--- src/rtl/hazard_pkg.sv ---
// Shared types and constants for the pipeline hazard controller.
// Pure declarations; no logic and no latency.
// No handshake; consumed by hazard_ctrl, mdu_timer and the hazard interface.
package hazard_pkg;

  // Register-number width of the integer register file
  localparam int REG_W          = 5;
  // Default multiply/divide occupancy in cycles (legal 1..255)
  localparam int MDU_CYCLES_DEF = 32;
  // Width of the multicycle occupancy down-counter
  localparam int CNT_W          = 8;

  typedef enum logic {
    ST_RUN      = 1'b0,
    ST_MDU_WAIT = 1'b1
  } hz_state_t;

endpackage

--- src/rtl/hazard_ctrl_if.sv ---
// Bundle of pipeline status inputs and per-stage control outputs of the hazard controller.
// Wires only; no latency.
// No backpressure of its own; the enables it carries are the pipeline's backpressure.
interface hazard_ctrl_if;
  import hazard_pkg::*;

  // Status from the pipeline
  logic [REG_W-1:0] id_rs;
  logic [REG_W-1:0] id_rt;
  logic             id_use_rs;
  logic             id_use_rt;
  logic [REG_W-1:0] ex_rd;
  logic             ex_memread;
  logic             ex_branch;
  logic             ex_zero;
  logic             ex_mdu_start;
  logic             mem_stall;

  // Control back to the pipeline
  logic             pc_wen;
  logic             ifid_wen;
  logic             idex_wen;
  logic             exmem_wen;
  logic             memwb_wen;
  logic             ifid_flush;
  logic             idex_flush;
  logic             exmem_flush;
  logic             mdu_busy;
  logic [15:0]      stall_count;

  // Pipeline side: reports status, obeys enables/flushes
  modport master (
    output id_rs, id_rt, id_use_rs, id_use_rt, ex_rd, ex_memread,
           ex_branch, ex_zero, ex_mdu_start, mem_stall,
    input  pc_wen, ifid_wen, idex_wen, exmem_wen, memwb_wen,
           ifid_flush, idex_flush, exmem_flush, mdu_busy, stall_count
  );

  // Controller side: observes status, drives enables/flushes
  modport slave (
    input  id_rs, id_rt, id_use_rs, id_use_rt, ex_rd, ex_memread,
           ex_branch, ex_zero, ex_mdu_start, mem_stall,
    output pc_wen, ifid_wen, idex_wen, exmem_wen, memwb_wen,
           ifid_flush, idex_flush, exmem_flush, mdu_busy, stall_count
  );

endinterface

--- src/rtl/hazard_ctrl_mdu_timer.sv ---
// Tracks multicycle multiply/divide occupancy: RUN/MDU_WAIT state plus down-counter.
// State visible the cycle after a start is accepted; counter loads MDU_CYCLES-1.
// i_hold freezes state and counter entirely (memory stall).
module mdu_timer
  import hazard_pkg::*;
#(
  parameter int MDU_CYCLES = MDU_CYCLES_DEF
) (
  input  logic             clock,
  input  logic             reset,
  input  logic             i_hold,
  input  logic             i_start,
  output hz_state_t        o_state,
  output logic [CNT_W-1:0] o_cnt
);

  hz_state_t        r_state;
  logic [CNT_W-1:0] r_cnt;
  hz_state_t        w_state_nxt;
  logic [CNT_W-1:0] w_cnt_nxt;

  // State and counter registers; reset aborts any wait in progress
  always_ff @(posedge clock) begin
    if (reset) begin
      r_state <= ST_RUN;
      r_cnt   <= '0;
    end else begin
      r_state <= w_state_nxt;
      r_cnt   <= w_cnt_nxt;
    end
  end

  // Next state: load on start in RUN, count down while waiting, leave at zero
  always_comb begin
    w_state_nxt = r_state;
    w_cnt_nxt   = r_cnt;
    if (!i_hold) begin
      case (r_state)
        ST_RUN: begin
          if (i_start) begin
            w_state_nxt = ST_MDU_WAIT;
            w_cnt_nxt   = CNT_W'(MDU_CYCLES - 1);
          end
        end
        ST_MDU_WAIT: begin
          if (r_cnt != '0) begin
            w_cnt_nxt = r_cnt - 1'b1;
          end else begin
            w_state_nxt = ST_RUN;
          end
        end
        default: begin
          w_state_nxt = ST_RUN;
          w_cnt_nxt   = '0;
        end
      endcase
    end
  end

  assign o_state = r_state;
  assign o_cnt   = r_cnt;

endmodule

--- src/rtl/hazard_ctrl.sv ---
// Pipeline hazard controller: load-use, taken branch, multicycle MDU and memory stalls.
// Enables/flushes are combinational from registered state and current inputs (zero latency).
// mem_stall freezes every pipeline register and the MDU timer; nothing is flushed.
module hazard_ctrl
  import hazard_pkg::*;
#(
  parameter int MDU_CYCLES = MDU_CYCLES_DEF
) (
  input  logic          clock,
  input  logic          reset,
  hazard_ctrl_if.slave  hz
);

  hz_state_t        w_state;
  logic [CNT_W-1:0] w_cnt;
  logic             w_mdu_stall;
  logic             w_mdu_held;
  logic             w_branch_taken;
  logic             w_load_use;
  logic             w_rs_hit;
  logic             w_rt_hit;

  logic             w_pc_wen;
  logic             w_ifid_wen;
  logic             w_idex_wen;
  logic             w_exmem_wen;
  logic             w_memwb_wen;
  logic             w_ifid_flush;
  logic             w_idex_flush;
  logic             w_exmem_flush;
  logic             w_mdu_busy;

  logic [15:0]      r_stall_count;

  mdu_timer #(
    .MDU_CYCLES (MDU_CYCLES)
  ) u_mdu_timer (
    .clock   (clock),
    .reset   (reset),
    .i_hold  (hz.mem_stall),
    .i_start (hz.ex_mdu_start),
    .o_state (w_state),
    .o_cnt   (w_cnt)
  );

  // Stall sources; a start outside RUN is ignored because the release cycle follows RUN rules
  assign w_mdu_held     = (w_state == ST_MDU_WAIT) && (w_cnt != '0);
  assign w_mdu_stall    = ((w_state == ST_RUN) && hz.ex_mdu_start) || w_mdu_held;
  assign w_branch_taken = hz.ex_branch && hz.ex_zero;
  assign w_rs_hit       = hz.id_use_rs && (hz.id_rs == hz.ex_rd);
  assign w_rt_hit       = hz.id_use_rt && (hz.id_rt == hz.ex_rd);
  assign w_load_use     = hz.ex_memread && (hz.ex_rd != '0) && (w_rs_hit || w_rt_hit);

  // Output decode in priority order: reset, memory stall, MDU, taken branch, load-use
  always_comb begin
    w_pc_wen      = 1'b1;
    w_ifid_wen    = 1'b1;
    w_idex_wen    = 1'b1;
    w_exmem_wen   = 1'b1;
    w_memwb_wen   = 1'b1;
    w_ifid_flush  = 1'b0;
    w_idex_flush  = 1'b0;
    w_exmem_flush = 1'b0;
    w_mdu_busy    = 1'b0;
    if (reset) begin
      w_pc_wen      = 1'b0;
      w_ifid_wen    = 1'b0;
      w_idex_wen    = 1'b0;
      w_exmem_wen   = 1'b0;
      w_memwb_wen   = 1'b0;
      w_ifid_flush  = 1'b1;
      w_idex_flush  = 1'b1;
      w_exmem_flush = 1'b1;
    end else if (hz.mem_stall) begin
      w_pc_wen      = 1'b0;
      w_ifid_wen    = 1'b0;
      w_idex_wen    = 1'b0;
      w_exmem_wen   = 1'b0;
      w_memwb_wen   = 1'b0;
      w_mdu_busy    = w_mdu_held;
    end else if (w_mdu_stall) begin
      // Hold front end, bubble into EX/MEM, let older instructions drain
      w_pc_wen      = 1'b0;
      w_ifid_wen    = 1'b0;
      w_idex_wen    = 1'b0;
      w_exmem_flush = 1'b1;
      w_mdu_busy    = 1'b1;
    end else if (w_branch_taken) begin
      w_ifid_flush  = 1'b1;
      w_idex_flush  = 1'b1;
    end else if (w_load_use) begin
      w_pc_wen      = 1'b0;
      w_ifid_wen    = 1'b0;
      w_idex_flush  = 1'b1;
    end
  end

  // Saturating count of cycles in which the PC did not advance
  always_ff @(posedge clock) begin
    if (reset) begin
      r_stall_count <= '0;
    end else if (!w_pc_wen && (r_stall_count != 16'hFFFF)) begin
      r_stall_count <= r_stall_count + 16'd1;
    end
  end

  assign hz.pc_wen      = w_pc_wen;
  assign hz.ifid_wen    = w_ifid_wen;
  assign hz.idex_wen    = w_idex_wen;
  assign hz.exmem_wen   = w_exmem_wen;
  assign hz.memwb_wen   = w_memwb_wen;
  assign hz.ifid_flush  = w_ifid_flush;
  assign hz.idex_flush  = w_idex_flush;
  assign hz.exmem_flush = w_exmem_flush;
  assign hz.mdu_busy    = w_mdu_busy;
  assign hz.stall_count = r_stall_count;

endmodule

--- src/flat_wrapper.sv ---
// flat-port wrapper written by rule: the top's interface ports become plain ports
module hazard_ctrl_flat import hazard_pkg::*;
#(
  parameter int MDU_CYCLES = MDU_CYCLES_DEF
)
  (clock, reset, hz_id_rs, hz_id_rt, hz_id_use_rs, hz_id_use_rt, hz_ex_rd, hz_ex_memread, hz_ex_branch, hz_ex_zero, hz_ex_mdu_start, hz_mem_stall, hz_pc_wen, hz_ifid_wen, hz_idex_wen, hz_exmem_wen, hz_memwb_wen, hz_ifid_flush, hz_idex_flush, hz_exmem_flush, hz_mdu_busy, hz_stall_count);
  hazard_ctrl_if hz_i ();
  input  logic clock;
  input  logic reset;
  input wire logic [$bits(hz_i.id_rs)-1:0] hz_id_rs;
  input wire logic [$bits(hz_i.id_rt)-1:0] hz_id_rt;
  input wire logic [$bits(hz_i.id_use_rs)-1:0] hz_id_use_rs;
  input wire logic [$bits(hz_i.id_use_rt)-1:0] hz_id_use_rt;
  input wire logic [$bits(hz_i.ex_rd)-1:0] hz_ex_rd;
  input wire logic [$bits(hz_i.ex_memread)-1:0] hz_ex_memread;
  input wire logic [$bits(hz_i.ex_branch)-1:0] hz_ex_branch;
  input wire logic [$bits(hz_i.ex_zero)-1:0] hz_ex_zero;
  input wire logic [$bits(hz_i.ex_mdu_start)-1:0] hz_ex_mdu_start;
  input wire logic [$bits(hz_i.mem_stall)-1:0] hz_mem_stall;
  output wire logic [$bits(hz_i.pc_wen)-1:0] hz_pc_wen;
  output wire logic [$bits(hz_i.ifid_wen)-1:0] hz_ifid_wen;
  output wire logic [$bits(hz_i.idex_wen)-1:0] hz_idex_wen;
  output wire logic [$bits(hz_i.exmem_wen)-1:0] hz_exmem_wen;
  output wire logic [$bits(hz_i.memwb_wen)-1:0] hz_memwb_wen;
  output wire logic [$bits(hz_i.ifid_flush)-1:0] hz_ifid_flush;
  output wire logic [$bits(hz_i.idex_flush)-1:0] hz_idex_flush;
  output wire logic [$bits(hz_i.exmem_flush)-1:0] hz_exmem_flush;
  output wire logic [$bits(hz_i.mdu_busy)-1:0] hz_mdu_busy;
  output wire logic [$bits(hz_i.stall_count)-1:0] hz_stall_count;
  assign hz_i.id_rs = hz_id_rs;
  assign hz_i.id_rt = hz_id_rt;
  assign hz_i.id_use_rs = hz_id_use_rs;
  assign hz_i.id_use_rt = hz_id_use_rt;
  assign hz_i.ex_rd = hz_ex_rd;
  assign hz_i.ex_memread = hz_ex_memread;
  assign hz_i.ex_branch = hz_ex_branch;
  assign hz_i.ex_zero = hz_ex_zero;
  assign hz_i.ex_mdu_start = hz_ex_mdu_start;
  assign hz_i.mem_stall = hz_mem_stall;
  assign hz_pc_wen = hz_i.pc_wen;
  assign hz_ifid_wen = hz_i.ifid_wen;
  assign hz_idex_wen = hz_i.idex_wen;
  assign hz_exmem_wen = hz_i.exmem_wen;
  assign hz_memwb_wen = hz_i.memwb_wen;
  assign hz_ifid_flush = hz_i.ifid_flush;
  assign hz_idex_flush = hz_i.idex_flush;
  assign hz_exmem_flush = hz_i.exmem_flush;
  assign hz_mdu_busy = hz_i.mdu_busy;
  assign hz_stall_count = hz_i.stall_count;
  hazard_ctrl #(.MDU_CYCLES(MDU_CYCLES)) u_core (.clock(clock), .reset(reset), .hz(hz_i));
endmodule
--- config.mk ---
export PLATFORM = ihp-sg13g2
export DESIGN_NAME = hazard_ctrl_flat
export DESIGN_NICKNAME = d
export VERILOG_FILES = /design/src/rtl/hazard_pkg.sv /design/src/rtl/hazard_ctrl_if.sv /design/src/rtl/hazard_ctrl_mdu_timer.sv /design/src/rtl/hazard_ctrl.sv /design/src/flat_wrapper.sv
export SDC_FILE = /design/constraint.sdc
export NUM_CORES = 1
export LEC_CHECK = 0
export BUFFER_PORTS_ARGS = -buffer_cell sg13g2_buf_2
export CORE_UTILIZATION = 50
export DETAILED_ROUTE_END_ITERATION = 10
export PLACE_DENSITY = 0.85
export SLEW_MARGIN = 10
export SYNTH_ARGS = -nofsm -noshare
export SYNTH_HDL_FRONTEND = slang
export SYNTH_SLANG_ARGS = --single-unit
--- constraint.sdc ---
create_clock -name clock -period 2.1 [get_ports clock]
set_clock_uncertainty 0.15 [all_clocks]
set_input_delay 0.105 -clock clock [delete_from_list [all_inputs] [get_ports clock]]
set_output_delay 0.105 -clock clock [all_outputs]
set_load 0.01 [all_outputs]
==> results.yml, run 1 <==
grt:
  antenna_found_initial: 0
  grt_pass1_wl_um: 9530
  grt_max_degree: 9
  grt_usage: 0.0669
  grt_pass1_vias: 1548
  grt-ovfl-total: 0
logic_synthesis:
  synth_comb_area_leader: "simple AND/OR/NAND/NOR gates"
  yosys.area_share.xor_xnor: 0.0479
  synthTopCellsByArea: "dfrbpq_1 (40%), nor2_1 (4.8%), a21o_1 (4.6%)"
  synthCells: 206
  yosysWarnings: 1
  synth_top_area_share: 0.404
  synth_mux_area_frac: 0.0300
  yosys.cell_types.count: 33
  synth_flop_cell: "dfrbpq_1"
  synth.avg_cell_area_um2: 14.7
  synth-seq-area-share: 0.404
  synthSimpleGateAreaFrac: 0.313
  synth_seq_cells: 25
  netlist_area_um2: 3030
  synth_compound_area_frac: 0.145
  yosys.area.top_type: "dfrbpq_1"
flow_run:
  maxCapViolations: 0
clock_tree:
  root_buffer: "buf_4"
  clk_pin_slew_ns: 0.05
  cts_setup_buffers: 0
  numClockSinks: 25
  cts_buffer_depth: 2
  htreeDepth: 2
  cts_buffers: 5
  clk_latency_ns: 0.20
  ctsResizeCount: 0
  cts_tree: "built"
worst_setup_path:
  worst-setup-path-type: "reg2out"
  cp-end-kind: "primary output"
  startpoint_type: "flip-flop"
  critPathMaxFanout: 8
  critPathSlowestCell: "dfrbpq_1"
  max_stage_delay_ns: 0.27
  cp_cell_sequence: "nor4_2 > a21oi_1 > nor4_2 > o21ai_1 > buf_2 > inv_1 > buf_2"
  required_ns: 1.85
  arrival_ns: 1.49
layout:
  nets: 311
  drive_above_1_share: 0.212
  layout_commonest_cell: "buf_2"
  n_antenna_cell: 0
  fin_cells: 288
  mostFrequentLayoutCells: "buf_2 (50), dfrbpq_1 (25), tiehi (25), nor2_1 (20), inv_1 (18)"
  final_util: 0.642
  area_delta_synth_final_pct: 23.9
  fillCellCount: 317
drt:
  vias: 1622
  drt_first_pass_iters: 4
  remaining_drc_errors: 0
  wl_per_cell_um: 21.2
  first_iter_violations: 70
  wl_metal3_um: 2140
  ant_nets: 0
  wl_metal2_um: 3870
  wirelength_um: 6110
  avgViaCountPerCell: 5.63
  dr_wl_metal4_um: 98
timing:
  hold_violations: 0
  finalMaxSlewViolations: 0
  fmax_mhz: 573
  period_share: 0.831
  setup_violations: 0
  drv_fanout: 0
  relSlewSlack: 0.850
  worstMarginPinSlew_ns: 0.377
  fin_ws_ns: 0.356
  fin_crit_ns: 1.74
  rsz0062_at_grt: "false"
  setup_tns_ns: 0
place:
  gp_congestion: 0.467
  place_inst: 278
  io_buffers: 48
  hpwl_um: 4810
  post-place-ws_ns: 0.381
power_and_ir_drop:
  powerDensity_nw_per_um2: 279
  power_frac_comb: 0.148
  vdd_drop_max_mv: 1.54
  internal-power_w: 0.000828
  clkPwrFrac: 0.199
  switching_share: 0.209
  p_sw_w: 0.000219
  p_total_w: 0.00105
  seq_power_share: 0.653
  cellLeakagePower_nw: 146
die:
  core_area_um2: 5840
  rows: 20
  tapCellCount: 0
  floorplan.die_area_um2: 12700
  die_h_um: 113
  floorplan.initialDensity: 0.518
  io_pins: 49
  die_w_um: 113
outcome:
  status: "finished clean"
hold_path:
  hp-class: "reg2reg"
## critical path, delay by kind of cell (launching register included)
| kind | cells | cell delay (ns) |
|---|---|---|
| buffers and inverters | 3 | 0.30 |
| AO/OA/AOI/OAI | 2 | 0.37 |
| AND/OR/NAND/NOR | 2 | 0.35 |
| flip-flops | 1 | 0.27 |
## power by group through the flow
stage | Combinational, W | Sequential, W | Clock [W]
floorplan | 0.000101 | 0.000689 | 0
global placement | 0.000147 | 0.000691 | 0
detailed placement | 0.000151 | 0.000692 | 0
CTS | 0.000154 | 0.000683 | 0.000215
global route | 0.000173 | 0.000685 | 0.000231
finish | 0.000155 | 0.000683 | 0.000208
## per-stage QoR
stage / hold slack (ns) / area (um^2)
CTS: 0.130 / 3750
global placement: 0.120 / 3630
floorplan: 0.0937 / 3200
global route: 0.159 / 3750
finish: 0.129 / 3750
detailed placement: 0.119 / 3630
## worst paths after layout
path         cells after the start                           to                   startpoint  slack (ns)
min                              2  u_core.u_mdu_timer.o_cnt[7]  u_core.u_mdu_timer.o_cnt[7]        0.13
max                              7                    hz_pc_wen  u_core.u_mdu_timer.o_cnt[0]        0.36
min reg2reg                      2  u_core.u_mdu_timer.o_cnt[7]  u_core.u_mdu_timer.o_cnt[7]        0.13
max reg2reg                      8    u_core.hz.stall_count[10]  u_core.u_mdu_timer.o_cnt[0]        0.41
## Yosys cell counts, drive strengths merged, types with 7 or more instances
cell type / n
inv: 15
nor3: 14
o21ai: 8
nand3: 14
nand2: 7
nand2b: 7
a21oi: 16
nor2: 20
nor2b: 9
buf: 11
dfrbpq: 25
a21o: 11
xor2: 8
## metal layers
| metal | vias to the layer above | GRT usage | share of wire |
|---|---|---|---|
| Metal5 | - | 0 | 0 |
| Metal4 | 0 | 0 | 0.016 |
| Metal3 | 32 | 0.0858 | 0.35 |
| Metal2 | 711 | 0.196 | 0.63 |
| Metal1 | 879 | - | - |
## cells by family (layout without fill, tap and decap cells)
family | count (synthesis) | count (layout)
other | 1 | 25
flip-flops | 25 | 25
multiplexers | 5 | 5
buffers and inverters | 26 | 84
XOR/XNOR | 10 | 10
AO/OA/AOI/OAI | 41 | 41
AND/OR/NAND/NOR | 98 | 98
## area by class of cell
cell class                      instances  area, um^2  area share
Timing Repair Buffer                   61         552       0.147
Clock buffer                            5        72.6      0.0193
Sequential cell                        25        1220       0.326
Multi-Input combinational cell        154        1620       0.433
Inverter                               15        81.6      0.0218
Clock inverter                          3        16.3     0.00435
Tie cell                               25         181      0.0484
## what timing repair did
item / CTS / global route
setup endpoints to repair: 0 / 0
endpoints found under the hold margin: 2 / 0
hold buffers: 2 / 0
## state kept, by name, indices dropped and copies added (netlist names)
register / count
u_core.hz.stall_count: 16
u_core.u_mdu_timer.o_state: 1
u_core.u_mdu_timer.o_cnt: 8
No activity file was read; power rests on OpenSTA's default activity.
==> inputs of run 2 (changes only) <==
==> constraint.sdc (replaced) <==
create_clock -name clock -period 1.75 [get_ports clock]
set_clock_uncertainty 0.15 [all_clocks]
set_input_delay 0.0875 -clock clock [delete_from_list [all_inputs] [get_ports clock]]
set_output_delay 0.0875 -clock clock [all_outputs]
set_load 0.01 [all_outputs]
==> run 2 against run 1 <==
Effect of this change:
- core utilization rose by 0.31 points
- setup slack lost 0.21 ns
- sequential power grew 20%
- wire length is 2.3% lower
- clock power is 16% higher
- global-route usage grew 0.13 points
- clock-buffer cell count did not move
- non-clock buffer count is 2 higher
- register-to-register slack lost 0.17 ns
- final area grew 0.48%
- die area unchanged
- final cell count grew 0.69%
- critical endpoint is now hz_ifid_wen
- largest cell class unchanged
==> results.yml, run 2 (same netlist as run 1, synthesis figures left out) <==
die:
  floorplan.die_area_um2: 12700
  floorplan.initialDensity: 0.518
  core_area_um2: 5840
  io_pins: 49
  rows: 20
  die_h_um: 113
  tapCellCount: 0
  die_w_um: 113
drt:
  remaining_drc_errors: 0
  drt_first_pass_iters: 4
  wl_per_cell_um: 20.6
  wl_metal3_um: 2100
  ant_nets: 0
  first_iter_violations: 140
  wirelength_um: 5970
  vias: 1626
  avgViaCountPerCell: 5.61
  dr_wl_metal4_um: 152
  wl_metal2_um: 3720
worst_setup_path:
  max_stage_delay_ns: 0.23
  cp-end-kind: "primary output"
  worst-setup-path-type: "reg2out"
  required_ns: 1.51
  critPathMaxFanout: 6
  arrival_ns: 1.36
  cp_cell_sequence: "nor4_2 > a21oi_2 > nor4_2 > o21ai_1 > buf_1 > buf_1 > inv_1 > buf_2"
  critPathSlowestCell: "dfrbpq_1"
  startpoint_type: "flip-flop"
clock_tree:
  clk_pin_slew_ns: 0.05
  cts_buffers: 5
  htreeDepth: 2
  root_buffer: "buf_4"
  cts_buffer_depth: 2
  cts_tree: "built"
  clk_latency_ns: 0.20
  numClockSinks: 25
power_and_ir_drop:
  powerDensity_nw_per_um2: 331
  vdd_drop_max_mv: 1.58
  cellLeakagePower_nw: 143
place:
  hpwl_um: 4880
  post-place-ws_ns: 0.193
  io_buffers: 48
  place_inst: 280
  gp_congestion: 0.468
layout:
  fin_cells: 290
  drive_above_1_share: 0.210
  largest_reg_flops: 16
  n_antenna_cell: 0
  nets: 313
  area_delta_synth_final_pct: 24.5
  final_util: 0.645
  layout_commonest_cell: "buf_2"
  mostFrequentLayoutCells: "buf_2 (48), dfrbpq_1 (25), tiehi (25), nor2_1 (20), inv_1 (18)"
flow_run:
  maxCapViolations: 0
grt:
  grt_usage: 0.0683
  grt_max_degree: 9
  grt_pass1_vias: 1652
  grt-ovfl-total: 0
  antenna_found_initial: 0
  grt_pass1_wl_um: 9770
timing:
  setup_violations: 0
  relSlewSlack: 0.878
  finalMaxSlewViolations: 0
  worstMarginPinSlew_ns: 0.307
  holdWs_ns: 0.0567
  setup_tns_ns: 0
  period_share: 0.915
  hold_violations: 0
  drv_fanout: 0
  fin_ws_ns: 0.149
  fmax_mhz: 625
  rsz0062_at_grt: "false"
  fin_crit_ns: 1.60
outcome:
  status: "finished clean"
hold_path:
  hp-class: "in2reg"
-- run 2: changes by cell type in the layout (fill, tap and decap cells not counted) --
| cell | delta |
|---|---|
| dlygate4sd3_1 | -1 |
| a21oi_1 | -1 |
| nor4_1 | -1 |
| nor4_2 | +1 |
| buf_1 | +5 |
| buf_2 | -2 |
| a21oi_2 | +1 |
-- run 2: through the flow --
stage	power (W)	area (um^2)
CTS	0.00125	3750
finish	0.00125	3770
floorplan	0.000947	3200
global route	0.00130	3770
detailed placement	0.00101	3640
global placement	0.00100	3640
-- run 2: layout make-up --
class                           instances  area [um^2]
Clock buffer                            5         72.6
Clock inverter                          3         16.3
Fill cell                             322         2070
Inverter                               15         81.6
Multi-Input combinational cell        154         1640
Sequential cell                        25         1220
Tie cell                               25          181
Timing Repair Buffer                   63          553
-- run 2: power by group --
part / switching, W / total [W] / internal (W)
registers: 0.0000191 / 0.000820 / 0.000801
clock network: 0.000130 / 0.000241 / 0.000111
logic: 0.000105 / 0.000188 / 0.0000831
-- run 2: final timing paths --
check	from	end	slack [ns]	cells after the start
setup / recovery	u_core.u_mdu_timer.o_cnt[2]	hz_ifid_wen	0.15	8
hold / removal	hz_mem_stall	u_core.u_mdu_timer.o_cnt[1]	0.06	3
setup reg to reg	u_core.u_mdu_timer.o_cnt[2]	u_core.u_mdu_timer.o_cnt[3]	0.24	7
hold reg to reg	u_core.u_mdu_timer.o_cnt[7]	u_core.u_mdu_timer.o_cnt[7]	0.14	2
-- run 2: critical path: cells and delay by family, from the launching register on --
family | cells | cell delay (ns)
buffers and inverters | 4 | 0.38
and+or+nand+nor | 2 | 0.35
DFF | 1 | 0.23
AOI/OAI and AO/OA | 2 | 0.20
-- run 2: per-layer routing --
layer / vias up / GRT usage / share of wire
Metal5: - / 0 / 0
Metal1: 885 / - / -
Metal2: 707 / 0.198 / 0.62
Metal3: 34 / 0.0889 / 0.35
Metal4: 0 / 0 / 0.025
-- run 2: timing repair --
action / CTS / global route
gates resized for setup: 0 / 2
hold buffers: 1 / 0
setup buffers: 0 / 1
endpoints found under the setup margin: 0 / 2
hold endpoints to repair: 3 / 0
